### config.mk
export PLATFORM = asap7
export DESIGN_NAME = spy_path_tdc
export DESIGN_NICKNAME = d
export VERILOG_FILES = /design/src/rtl/spy_pkg.sv /design/src/rtl/spy_delay_chain.sv /design/src/rtl/spy_path_tdc.sv
export SDC_FILE = /design/constraint.sdc
export NUM_CORES = 1
export LEC_CHECK = 0
export BUFFER_PORTS_ARGS = -buffer_cell BUFx2_ASAP7_75t_R
export CELL_PAD_IN_SITES_DETAIL_PLACEMENT = 2
export CELL_PAD_IN_SITES_GLOBAL_PLACEMENT = 2
export CORE_MARGIN = 2
export CORE_UTILIZATION = 35
export CORNER = BC
export DETAILED_ROUTE_END_ITERATION = 10
export GPL_TIMING_DRIVEN = 0
export PLACE_DENSITY = 0.86
export SYNTH_ARGS = -nofsm -noshare
export SYNTH_HDL_FRONTEND = slang
export SYNTH_SLANG_ARGS = --single-unit
### constraint.sdc
# times in ps, capacitances in fF
create_clock -name clk -period 310 [get_ports clk]
set_input_delay 0 -clock clk [delete_from_list [all_inputs] [get_ports clk]]
set_output_delay 0 -clock clk [all_outputs]
set_load 2 [all_outputs]
### src/rtl/spy_pkg.sv
`default_nettype none
// ============================================================================
// Module   : spy_pkg
// Purpose  : Shared state encoding and width helpers for the tapped spy-path
//            time-to-digital converter.
// Revision : 1.0 - initial release
// ============================================================================
package spy_pkg;

    // Measurement sequencer states, explicitly encoded on 3 bits
    typedef enum logic [2:0] {
        S_IDLE    = 3'd0,
        S_ARM     = 3'd1,
        S_LAUNCH  = 3'd2,
        S_CAPTURE = 3'd3,
        S_ACCUM   = 3'd4,
        S_DONE    = 3'd5
    } spyTdcState_t;

    // Bits needed to hold a thermometer count of 0..taps
    function automatic int codeWidth(input int taps);
        return $clog2(taps + 1);
    endfunction

    // Bits needed to hold the sum of 'samples' codes without wrapping
    function automatic int sumWidth(input int taps, input int samples);
        return $clog2(taps + 1) + $clog2(samples);
    endfunction

endpackage
`default_nettype wire

### src/rtl/spy_delay_chain.sv
`default_nettype none
// ============================================================================
// Module   : spy_delay_chain
// Purpose  : Chain of STAGES inverting cells driven by the launch register,
//            tapped every STAGES/TAPS stages. Isolated so that placement
//            constraints or a timing model can stand in for it.
// Revision : 1.0 - initial release
// ============================================================================
module spy_delay_chain #(
    parameter int STAGES = 100,
    parameter int TAPS   = 16
) (
    input  logic            launch,
    output logic [TAPS-1:0] taps
);

    // Inverter cells; keep stops synthesis from collapsing the chain
    for (genvar i = 0; i < STAGES; i++) begin : g_stage
        logic w_in;
        (* keep = "true" *) logic w_out;
        if (i == 0) begin : g_head
            assign w_in = launch;
        end else begin : g_body
            assign w_in = g_stage[i-1].w_out;
        end
        assign w_out = ~w_in;
    end

    // Tap k observes the last stage of segment k
    for (genvar k = 0; k < TAPS; k++) begin : g_tap
        assign taps[k] = g_stage[((k + 1) * STAGES) / TAPS - 1].w_out;
    end

endmodule
`default_nettype wire

### src/rtl/spy_path_tdc.sv
`default_nettype none
// ============================================================================
// Module   : spy_path_tdc
// Purpose  : Launches a transition into a tapped spy chain, captures how far
//            it travelled in one clock period, converts it to a thermometer
//            code and sums the codes over SAMPLES launches.
// Revision : 1.0 - initial release
// ============================================================================
module spy_path_tdc
    import spy_pkg::*;
#(
    parameter int STAGES  = 100,
    parameter int TAPS    = 16,
    parameter int SAMPLES = 4,
    parameter int SETTLE  = 8
) (
    input  logic                                 clk,
    input  logic                                 resetN,
    input  logic                                 start,
    output logic                                 busy,
    output logic                                 resultValid,
    output logic [sumWidth(TAPS, SAMPLES)-1:0]   resultSum,
    output logic [codeWidth(TAPS)-1:0]           lastCode,
    output logic                                 bubbleErr
);

    localparam int c_CODE_W   = codeWidth(TAPS);
    localparam int c_SUM_W    = sumWidth(TAPS, SAMPLES);
    localparam int c_CNT_W    = (SAMPLES > 1) ? $clog2(SAMPLES) : 1;
    localparam int c_SETTLE_W = $clog2(SETTLE);

    spyTdcState_t            r_state;
    spyTdcState_t            w_nextState;
    logic                    r_launch;
    logic [TAPS-1:0]         w_taps;
    logic [TAPS-1:0]         r_baseline;
    logic [TAPS-1:0]         r_capture;
    logic [TAPS-1:0]         w_flip;
    logic [c_CODE_W-1:0]     w_code;
    logic                    w_bubble;
    logic                    w_seenZero;
    logic [c_SUM_W-1:0]      r_accum;
    logic [c_SUM_W-1:0]      w_accumNext;
    logic [c_SUM_W-1:0]      r_resultSum;
    logic [c_CODE_W-1:0]     r_lastCode;
    logic                    r_bubbleErr;
    logic [c_CNT_W-1:0]      r_sampleCnt;
    logic [c_SETTLE_W-1:0]   r_settleCnt;
    logic                    w_lastSample;

    // The launch flop drives the chain with no buffering or synchroniser
    spy_delay_chain #(
        .STAGES (STAGES),
        .TAPS   (TAPS)
    ) u_chain (
        .launch (r_launch),
        .taps   (w_taps)
    );

    assign w_flip       = r_baseline ^ r_capture;
    assign w_accumNext  = r_accum + c_SUM_W'(w_code);
    assign w_lastSample = (r_sampleCnt == c_CNT_W'(SAMPLES - 1));

    // Thermometer code from tap 0 upward; any 1 beyond the first 0 is a bubble
    always_comb begin
        w_code     = '0;
        w_bubble   = 1'b0;
        w_seenZero = 1'b0;
        for (int i = 0; i < TAPS; i++) begin
            if (!w_seenZero) begin
                if (w_flip[i]) w_code = c_CODE_W'(i + 1);
                else           w_seenZero = 1'b1;
            end else if (w_flip[i]) begin
                w_bubble = 1'b1;
            end
        end
    end

    // Sequencer state register
    always_ff @(posedge clk or negedge resetN) begin
        if (!resetN) r_state <= S_IDLE;
        else         r_state <= w_nextState;
    end

    // Sequencer next-state decode
    always_comb begin
        w_nextState = r_state;
        case (r_state)
            S_IDLE:    if (start) w_nextState = S_ARM;
            S_ARM:     if (r_settleCnt == '0) w_nextState = S_LAUNCH;
            S_LAUNCH:  w_nextState = S_CAPTURE;
            S_CAPTURE: w_nextState = S_ACCUM;
            S_ACCUM:   w_nextState = w_lastSample ? S_DONE : S_ARM;
            S_DONE:    w_nextState = S_IDLE;
            default:   w_nextState = S_IDLE;
        endcase
    end

    // Launch, sampling and accumulation datapath; launch is high during
    // CAPTURE so the capture edge lands exactly one period after the launch edge
    always_ff @(posedge clk or negedge resetN) begin
        if (!resetN) begin
            r_launch    <= 1'b0;
            r_baseline  <= '0;
            r_capture   <= '0;
            r_accum     <= '0;
            r_resultSum <= '0;
            r_lastCode  <= '0;
            r_bubbleErr <= 1'b0;
            r_sampleCnt <= '0;
            r_settleCnt <= '0;
        end else begin
            r_launch <= (r_state == S_LAUNCH);
            case (r_state)
                S_IDLE: begin
                    if (start) begin
                        r_accum     <= '0;
                        r_resultSum <= '0;
                        r_bubbleErr <= 1'b0;
                        r_sampleCnt <= '0;
                        r_settleCnt <= c_SETTLE_W'(SETTLE - 1);
                    end
                end
                S_ARM: begin
                    if (r_settleCnt == '0) r_baseline  <= w_taps;
                    else                   r_settleCnt <= r_settleCnt - 1'b1;
                end
                S_CAPTURE: r_capture <= w_taps;
                S_ACCUM: begin
                    r_lastCode  <= w_code;
                    r_accum     <= w_accumNext;
                    r_bubbleErr <= r_bubbleErr | w_bubble;
                    if (w_lastSample) begin
                        r_resultSum <= w_accumNext;
                    end else begin
                        r_sampleCnt <= r_sampleCnt + 1'b1;
                        r_settleCnt <= c_SETTLE_W'(SETTLE - 1);
                    end
                end
                default: ;
            endcase
        end
    end

    assign busy        = (r_state != S_IDLE);
    assign resultValid = (r_state == S_DONE);
    assign resultSum   = r_resultSum;
    assign lastCode    = r_lastCode;
    assign bubbleErr   = r_bubbleErr;

endmodule
`default_nettype wire

==> reports/results.txt, run 1 <==
Reg clk slew, reported paths - 21 ps
Levels on crit path - 7
Cts repair resizes - 0
Syn. warnings - 1
Post-Syn Area - 24.7 um^2
Delay-heaviest family, CP - simple AND/OR/NAND/NOR gates
Worst r2r path cells - 7
VDD IR-drop max - 0.00373 V
Origin of the worst min-delay path - start
Clk root buf - BUFx2
Hold Path Class - input pin to flip-flop
Gate Count Post-Synth - 167
R2R Path End - resultSum[5]
Routed WL - 508 um
CP cell instances - AND2x2 -> OR4x2 -> OR2x4 -> FAx1 -> XNOR2x2 -> AND3x1 -> AO21x1
Clock buffer depth - 2
Vias - 1652
Antenna-violating nets left - 0
# port buffers - 15
I/O pins - 18
Setup violators final - 0
Diodes inserted - 0
Fin. Hold Viols - 0
Hold Path Sink - r_sampleCnt[1]
Peak Freq - 3920 MHz
Core area - 67.4 um^2
Final min period - 255 ps
Drt first-iter violations - 63
CP required - 335 ps
Crit path buffers/inverters - 0
Max-Cap Viols - 0
Dpl ws - 60.0 ps
Flop pwr share - 0.321
Leak - 15.0 nW
Synth-to-Final Area Change - 21.7%
Nets - 228
Tcrit/Tclk final - 0.822
Crit end category - flip-flop
H-tree depth - 2
Worst hold slack - 8.67 ps
RSZ-0062 raised after global routing - false
Vias in the first global route - 1725
Worst-Margin Slew - 99.3 ps
CTS tree - built
CTS Hold Bufs - 5
Fin Setup TNS - 0 ps
First-pass DRT Iterations - 2
Worst hold stages - 5
Worst setup margin - 55.2 ps
Slew headroom - 0.690
FF-to-FF setup slack - 55 ps
Slowest stage delay, CP - 61 ps
Row count - 30
Die Y - 12.4 um
Die ar. - 154 um^2
Vias/cell - 5.80
Sw frac - 0.412
Cell count after placement - 272
Critical path startpoint category - flip-flop
DRC viols - 0
Total grt overflow - 0
Clk sinks - 30
Logic pwr share - 0.516
P_sw - 0.285 mW
All-Layer GR Usage - 0.0422
Slowest stage cell on the critical path - DFFASRHQNx1
PwrDens - 23000 nW/um^2
Largest net degree at the start of global routing - 31
R2R Path Start - r_accum[0]
CP Class - flip-flop to flip-flop
Synth Area per Inst - 0.148 um^2
Die X-Extent - 12.4 um
Initial Utilization - 0.367
Cts bufs inserted - 5
Skew final - 2.44 ps
Detail-routed net length per standard cell - 1.78 um
HPWL after DPL - 391 um
CP Max Fanout - 6
Fin. max-slew vios - 0
Internal power - 0.407 mW
Layout cell share with drive strength beyond 1 - 0.298
Crit path DAT - 279 ps
Gpl congestion - 0.545
Clock Latency Late Sink - 37 ps
Clock power frac - 0.162
Final non-filler cell total - 285
Status - complete, no violations
Post-CTS setup buffer count - 0
First-pass GRT wire length - 831 um
[placed cells by master (no fill, tap or decap), types with 2 or more instances in the layout]
master / n
AOI21x1: 5
AND3x1: 10
AO22x1: 3
AND2x2: 7
TIEHIx1: 30
OA21x2: 6
OA211x2: 2
XOR2x2: 3
BUFx4f: 3
TIELOx1: 2
DFFASRHQNx1: 30
AO21x1: 14
INVx1: 23
AO32x1: 5
NOR2x1: 3
OR3x1: 4
OR4x1: 3
BUFx2: 31
OAI21x1: 7
XNOR2x2: 4
AOI211x1: 2
NAND2x1: 10
[power by group through the flow]
stage	clock network (mW)	logic [mW]	registers, mW
finish	0.112	0.357	0.222
global route	0.118	0.377	0.226
CTS	0.114	0.359	0.223
detailed placement	0	0.358	0.227
global placement	0	0.352	0.225
floorplan	0	0.310	0.220
[layer usage]
metal,routed length (um),track usage,up-vias
M3,275,0.0937,58
M4,28,0.0157,13
M1,-,-,642
M2,189,0.0821,939
M5,15,0.0121,0
M6,0,0,0
M7,0,0,-
[flip-flops by register name, indices dropped and copies added, names as in the netlist]
signal,cells
lastCode,2
r_sampleCnt,2
resultSum,7
r_baseline,2
r_launch,1
r_capture,2
r_accum,7
r_state,3
bubbleErr,1
r_settleCnt,3
[worst register-to-register path, stage delays in order, from the launching register on]
cell and delay [ps]:
DFFASRHQNx1 61, AND2x2 26, OR4x2 41, OR2x4 29, FAx1 29, XNOR2x2 29, AND3x1 17, AO21x1 12
[metrics by stage]
step	utilization	total power, mW	cell area (um^2)
6_report	0.447	0.692	30.1
2_1_floorplan	-	0.531	26.0
5_1_grt	0.447	0.721	30.1
3_3_place_gp	0.429	0.577	28.9
3_5_place_dp	0.429	0.585	28.9
4_1_cts	0.447	0.696	30.1
[layout make-up]
| type | count | area (um^2) |
|---|---|---|
| clock buffer | 8 | 0.846 |
| tap | 60 | 1.75 |
| timing repair buffer | 20 | 1.46 |
| inverter | 24 | 1.08 |
| buffer | 8 | 0.714 |
| multi-input combinational | 103 | 11.5 |
| tie | 32 | 1.40 |
| sequential | 30 | 11.4 |
| fill | 432 | 37.3 |
[how the worst max path moves through the flow]
stage,startpoint,endpoint
final,r_accum[0],resultSum[5]
after floorplan,r_accum[0],resultSum[5]
after global placement,r_accum[0],resultSum[5]
after CTS,r_accum[0],resultSum[5]
after global routing,r_accum[0],resultSum[5]
after detailed placement,r_accum[0],resultSum[5]
Power figures use the tool's default switching activity.
==> run 2: changes to the inputs <==
Clock period 310 ps to 210 ps, I/O delays scaled along.
==> run 2 against run 1 <==
  * The flow now finishes with violations (setup timing)
  * First-iteration DRC count decreased by 33%
  * Combinational power increased by 64%
  * Hold slack got worse by 0.92 ps
  * Via count increased by 3.6%
  * Sequential power increased by 41%
  * Largest cell class unchanged
  * Sequential cell count unchanged
  * Worst setup slack got worse by 60 ps
  * Fmax increased by 19%
  * Final cell count increased by 3.2%
==> reports/results.txt, run 2 (synthesis gave the netlist of run 1 again) <==
Die X-Extent - 12.4 um (unchanged)
M4 WL - 31 um (+11%)
Worst hold slack - 7.75 ps (-0.923 ps)
Hold Path Class - input pin to flip-flop
Total grt overflow - 0 (unchanged)
Row count - 30 (unchanged)
Critical path startpoint category - flip-flop
Die ar. - 154 um^2 (unchanged)
Fin. max-slew vios - 0 (unchanged)
Antenna-violating nets left - 0 (unchanged)
Detail-routed net length per standard cell - 1.74 um (-2.3%)
Largest net degree at the start of global routing - 31 (unchanged)
Peak Freq - 4650 MHz (+19%)
Power Total - 1.08 mW (+56%)
Fin Setup TNS - -5.48 ps (-5.48 ps)
M2 wire length - 197 um (+4.2%)
Violated checks - setup timing
Gpl congestion - 0.539 (-1.1%)
Vias - 1711 (+3.6%)
Crit end category - flip-flop
# port buffers - 15 (unchanged)
Cts bufs inserted - 5 (unchanged)
Clock power frac - 0.166 (+0.004)
Core area - 67.4 um^2 (unchanged)
Die Y - 12.4 um (unchanged)
CP Max Fanout - 2 (-4)
PwrDens - 34700 nW/um^2 (+51%)
Commonest cells after routing, fill and taps aside - 30 x BUFx2, 30 x DFFASRHQNx1, 30 x TIEHIx1
Synth-to-Final Area Change - 25.4%
P_sw - 0.435 mW (+53%)
H-tree depth - 2 (unchanged)
Nets - 237 (+3.9%)
Diodes inserted - 0 (unchanged)
Tcrit/Tclk final - 1.02 (+0.201)
First-pass GRT wire length - 833 um (+0.24%)
Flop pwr share - 0.291 (-0.030)
Clock Latency Late Sink - 38 ps (about the same)
Clk sinks - 30 (unchanged)
Routed WL - 512 um (+0.79%)
# fillers - 446 (+3.2%)
I/O pins - 18 (unchanged)
VDD IR-drop max - 0.00584 V (+57%)
Vias/cell - 5.82 (+0.40%)
Max-Cap Viols - 0 (unchanged)
Placed cell area - 28.9 um^2 (+0.20%)
CTS tree - built
Initial Utilization - 0.367 (unchanged)
Sw frac - 0.405 (-0.00755)
Logic pwr share - 0.544 (+0.028)
Slew headroom - 0.681 (-0.00900)
Cts repair resizes - 0 (unchanged)
Leak - 16.0 nW (+6.8%)
Setup violators final - 2 (+2)
Cell count after placement - 272 (unchanged)
RSZ-0062 raised after global routing - true
Status - finished with violations
Vias in the first global route - 1741 (+0.93%)
DRC viols - 0 (unchanged)
Fin. Hold Viols - 0 (unchanged)
Drt first-iter violations - 42 (-33%)
Crit path DAT - 239 ps (-40 ps)
Clock buffer depth - 2 (unchanged)
Clk root buf - BUFx2
CP required - 234 ps (-100 ps)
Register Area - 11.4 um^2 (unchanged)
Final Instance Area - 31.0 um^2 (+3.0%)
Area of the multi-input gates - 11.5 um^2 (+0.51%)
Final non-filler cell total - 294 (+3.2%)
First-pass DRT Iterations - 2 (unchanged)
Skew final - 3.39 ps (+0.947 ps)
Layout cell share with drive strength beyond 1 - 0.325 (+0.0270)
M3 routed WL - 272 um (-1.1%)
HPWL after DPL - 371 um (-5.1%)
Internal power - 0.641 mW (+58%)
All-Layer GR Usage - 0.0420 (-0.000165)
Worst setup margin - -4.85 ps (-60.1 ps)
CP Class - flip-flop to flip-flop
Worst-Margin Slew - 102 ps (+2.88 ps)
Reg clk slew, reported paths - 22 ps (about the same)
Final min period - 215 ps (-39.9 ps)
[run 2: cell count changes in the layout (fill, tap and decap cells not counted)]
cell | previous run | this run
BUFx3 | 0 | 9
OR2x6 | 0 | 1
INVx3 | 1 | 2
BUFx8 | 1 | 0
BUFx2 | 31 | 30
OR2x4 | 1 | 0
BUFx12 | 1 | 2
[run 2: worst max-delay path: stages, from the launching register on]
cell,delay [ps]
DFFASRHQNx1,47
XOR2x2,24
OR4x2,34
OR2x6,20
FAx1,21
XNOR2x2,26
AND3x1,17
AO21x1,11
[run 2: metal layers]
layer / global-route usage / vias to the layer above / part of all wire
M2: 0.0839 / 971 / 0.38
M4: 0.0165 / 15 / 0.061
M6: 0 / 0 / 0
M1: - / 660 / -
M3: 0.0948 / 65 / 0.53
M7: 0 / - / 0
M5: 0.00670 / 0 / 0.020
[run 2: worst paths after layout]
kind	cells past startpoint	to	start	slack, ps
min	5	r_sampleCnt[1]	start	8
max in group asynchronous	4	r_state[0]	resetN	176
min in group asynchronous	4	resultSum[1]	resetN	9
min reg2reg	1	lastCode[1]	lastCode[1]	39
max	7	resultSum[5]	r_capture[14]	-5
max reg2reg	7	resultSum[5]	r_capture[14]	-5
[run 2: area by class of cell]
cell class                 instances  area share
inverter                          24      0.0348
buffer                             8      0.0230
tie                               32      0.0452
clock buffer                       7      0.0268
clock inverter                     1     0.00235
timing repair buffer              29      0.0724
sequential                        30       0.367
multi-input combinational        103       0.372
tap                               60      0.0564
[run 2: stage by stage]
| stage | util | setup WS, ps |
|---|---|---|
| floorplan | - | -22.4 |
| global placement | 0.430 | -30.8 |
| detailed placement | 0.430 | -31.2 |
| CTS | 0.460 | -4.49 |
| global route | 0.460 | -8.80 |
| finish | 0.460 | -4.85 |
[run 2: what timing repair did]
action	4_1_cts	5_1_grt
endpoints found under the setup margin	4	3
setup buffers	9	0
endpoints found under the hold margin	31	0
pin swaps	3	1
cloned	0	0
hold buffers	5	0
[run 2: power groups by stage]
stage	registers [mW]	logic [mW]	clock network, mW
2_1_floorplan	0.325	0.457	0
3_3_place_gp	0.332	0.519	0
3_5_place_dp	0.334	0.526	0
4_1_cts	0.313	0.587	0.181
5_1_grt	0.318	0.613	0.188
6_report	0.313	0.585	0.178
==> run 3: changes to the inputs <==
Settings changed: CORE_MARGIN 2 to 0.5.
==> run 3 against run 2 <==
  * The run still ends with setup timing unresolved
  * Final cell count up 0.34%
  * Global-route usage up 3.5 points
  * Design area is 0.42% lower
  * Critical path depth unchanged
  * Clock power shrank 21%
  * First-iteration DRC count increased by 40%
  * Sequential power hardly changed
  * Worst setup slack better by 0.49 ps
  * Core utilization shrank 0.19 points
  * Total power decreased by 3.1%
  * Critical path type unchanged
  * Largest cell class unchanged
==> reports/results.txt, run 3 (synthesis gave the netlist of run 1 again) <==
Status - finished with violations
Violated checks - setup timing
First-pass GRT wire length - 840 um (+0.84%)
Slew headroom - 0.662 (-0.0184)
Initial Utilization - 0.367 (unchanged)
H-tree depth - 2 (unchanged)
Vias/cell - 5.81 (-0.16%)
Drt first-iter violations - 59 (+40%)
Critical path startpoint category - flip-flop
Row count - 30 (unchanged)
Reg clk slew, reported paths - 24 ps (about the same)
Clock buffer depth - 2 (unchanged)
Slowest stage delay, CP - 47 ps (about the same)
Synth-to-Final Area Change - 24.8%
Fin. Hold Viols - 0 (unchanged)
Max-Cap Viols - 0 (unchanged)
RSZ-0062 raised after global routing - true
Cts repair resizes - 0 (unchanged)
DRC viols - 0 (unchanged)
Worst-Margin Slew - 108 ps (+5.90 ps)
Worst setup margin - -4.36 ps (+0.494 ps)
Tcrit/Tclk final - 1.02 (-0.00235)
Routed WL - 509 um (-0.59%)
Total grt overflow - 0 (unchanged)
Cts bufs inserted - 5 (unchanged)
CTS tree - built
Dpl ws - -33.2 ps (-2.05 ps)
Cell count after placement - 272 (unchanged)
VDD IR-drop max - 0.00615 V (+5.3%)
CP Class - flip-flop to flip-flop
Largest net degree at the start of global routing - 31 (unchanged)
Register Area - 11.4 um^2 (unchanged)
Diodes inserted - 0 (unchanged)
Final min period - 214 ps (-0.494 ps)
Final Instance Area - 30.9 um^2 (-0.42%)
Setup violators final - 1 (-1)
First-pass DRT Iterations - 2 (unchanged)
Fin. max-slew vios - 0 (unchanged)
Crit path DAT - 239 ps (about the same)
Core area - 67.4 um^2 (unchanged)
Die ar. - 88.5 um^2 (-43%)
Skew final - 3.25 ps (-0.141 ps)
I/O pins - 18 (unchanged)
Peak Freq - 4670 MHz (+0.23%)
Die Y - 9.41 um (-24%)
Leak - 15.9 nW (-0.95%)
# port buffers - 15 (unchanged)
Nets - 238 (+0.42%)
Commonest cells after routing, fill and taps aside - 30 x BUFx2, 30 x DFFASRHQNx1, 30 x TIEHIx1
Slowest stage cell on the critical path - DFFASRHQNx1
HPWL after DPL - 354 um (-4.6%)
Gpl congestion - 0.523 (-3.1%)
All-Layer GR Usage - 0.0773 (+0.0353)
CP cell instances - XOR2x2 -> OR4x2 -> OR2x6 -> FAx1 -> XNOR2x2 -> AND3x1 -> AO21x1
PwrDens - 33800 nW/um^2 (-2.7%)
Placed cell area - 28.9 um^2 (unchanged)
Layout cell share with drive strength beyond 1 - 0.328 (+0.00287)
Vias - 1714 (+0.18%)
Crit end category - flip-flop
Antenna-violating nets left - 0 (unchanged)
Area of the multi-input gates - 11.5 um^2 (unchanged)
Final non-filler cell total - 295 (+0.34%)
Vias in the first global route - 1738 (-0.17%)
Die X-Extent - 9.41 um (-24%)
Clk sinks - 30 (unchanged)
Power Total - 1.04 mW (-3.1%)
Clock Latency Late Sink - 38 ps (about the same)
CP Max Fanout - 2 (unchanged)
Detail-routed net length per standard cell - 1.73 um (-0.92%)
Clk root buf - BUFx2
Layout Utilization - 0.458 (-0.00195)
Hold Path Class - input pin to async pin
CP required - 235 ps (about the same)
# fillers - 437 (-2.0%)
run 3: cell count changes in the layout (fill, tap and decap cells not counted):
cell and change:
BUFx12 -2, BUFx8 +1, INVx3 +1, BUFx3 +1
run 3: power by group:
group          internal [mW]  leakage (nW)  switching (mW)  total (mW)
Combinational          0.289          12.2           0.302       0.590
Clock                 0.0585         0.468          0.0813       0.140
Sequential             0.254          3.18          0.0582       0.313
run 3: through the flow:
stage / TNS (ps) / hold WS, ps
final: -4.36 / 4.91
after global routing: -22.1 / 5.13
after CTS: -5.14 / 6.33
after detailed placement: -77.6 / 19.4
after global placement: -68.5 / 20.1
after floorplan: -29.3 / -16.9
run 3: path summary, 6_finish.rpt:
| kind | cells after the start | to | slack (ps) | startpoint |
|---|---|---|---|---|
| max | 7 | resultSum[5] | -4 | r_capture[14] |
| min | 4 | resultSum[1] | 5 | resetN |
| min reg2reg | 1 | lastCode[1] | 39 | lastCode[1] |
| max reg2reg | 7 | resultSum[5] | -4 | r_capture[14] |
| min in group clk | 5 | r_sampleCnt[1] | 7 | start |
| max in group asynchronous | 4 | r_baseline[14] | 174 | resetN |
run 3: worst max-delay path, delay by kind of cell (launching register included):
kind / cells / cell delay, ps
compound gates: 1 / 13
flops: 1 / 47
simple gates: 3 / 71
fa+ha+maj: 1 / 21
xor+xnor: 2 / 50
run 3: layout make-up:
class / instances / share of cell area
Clock inverter: 2 / 0.00472
Inverter: 24 / 0.0350
Buffer: 8 / 0.0231
Tap cell: 60 / 0.0567
Timing Repair Buffer: 30 / 0.0756
Multi-Input combinational cell: 103 / 0.374
Tie cell: 32 / 0.0453
Sequential cell: 30 / 0.368
Clock buffer: 6 / 0.0175
run 3: metal layers:
layer	global-route usage	wire (um)	vias to the layer above
M1	-	-	663
M2	0.152	188	982
M3	0.176	287	50
M4	0.0261	22	19
M5	0.0175	10	0
M6	0	0	0
M7	0	0	-
run 3: what timing repair did:
| item | 4_1_cts | 5_1_grt |
|---|---|---|
| setup buffers | 9 | 1 |
| endpoints found under the hold margin | 31 | 0 |
| pin swaps | 4 | 0 |
| endpoints found under the setup margin | 4 | 3 |
| hold buffers | 5 | 0 |
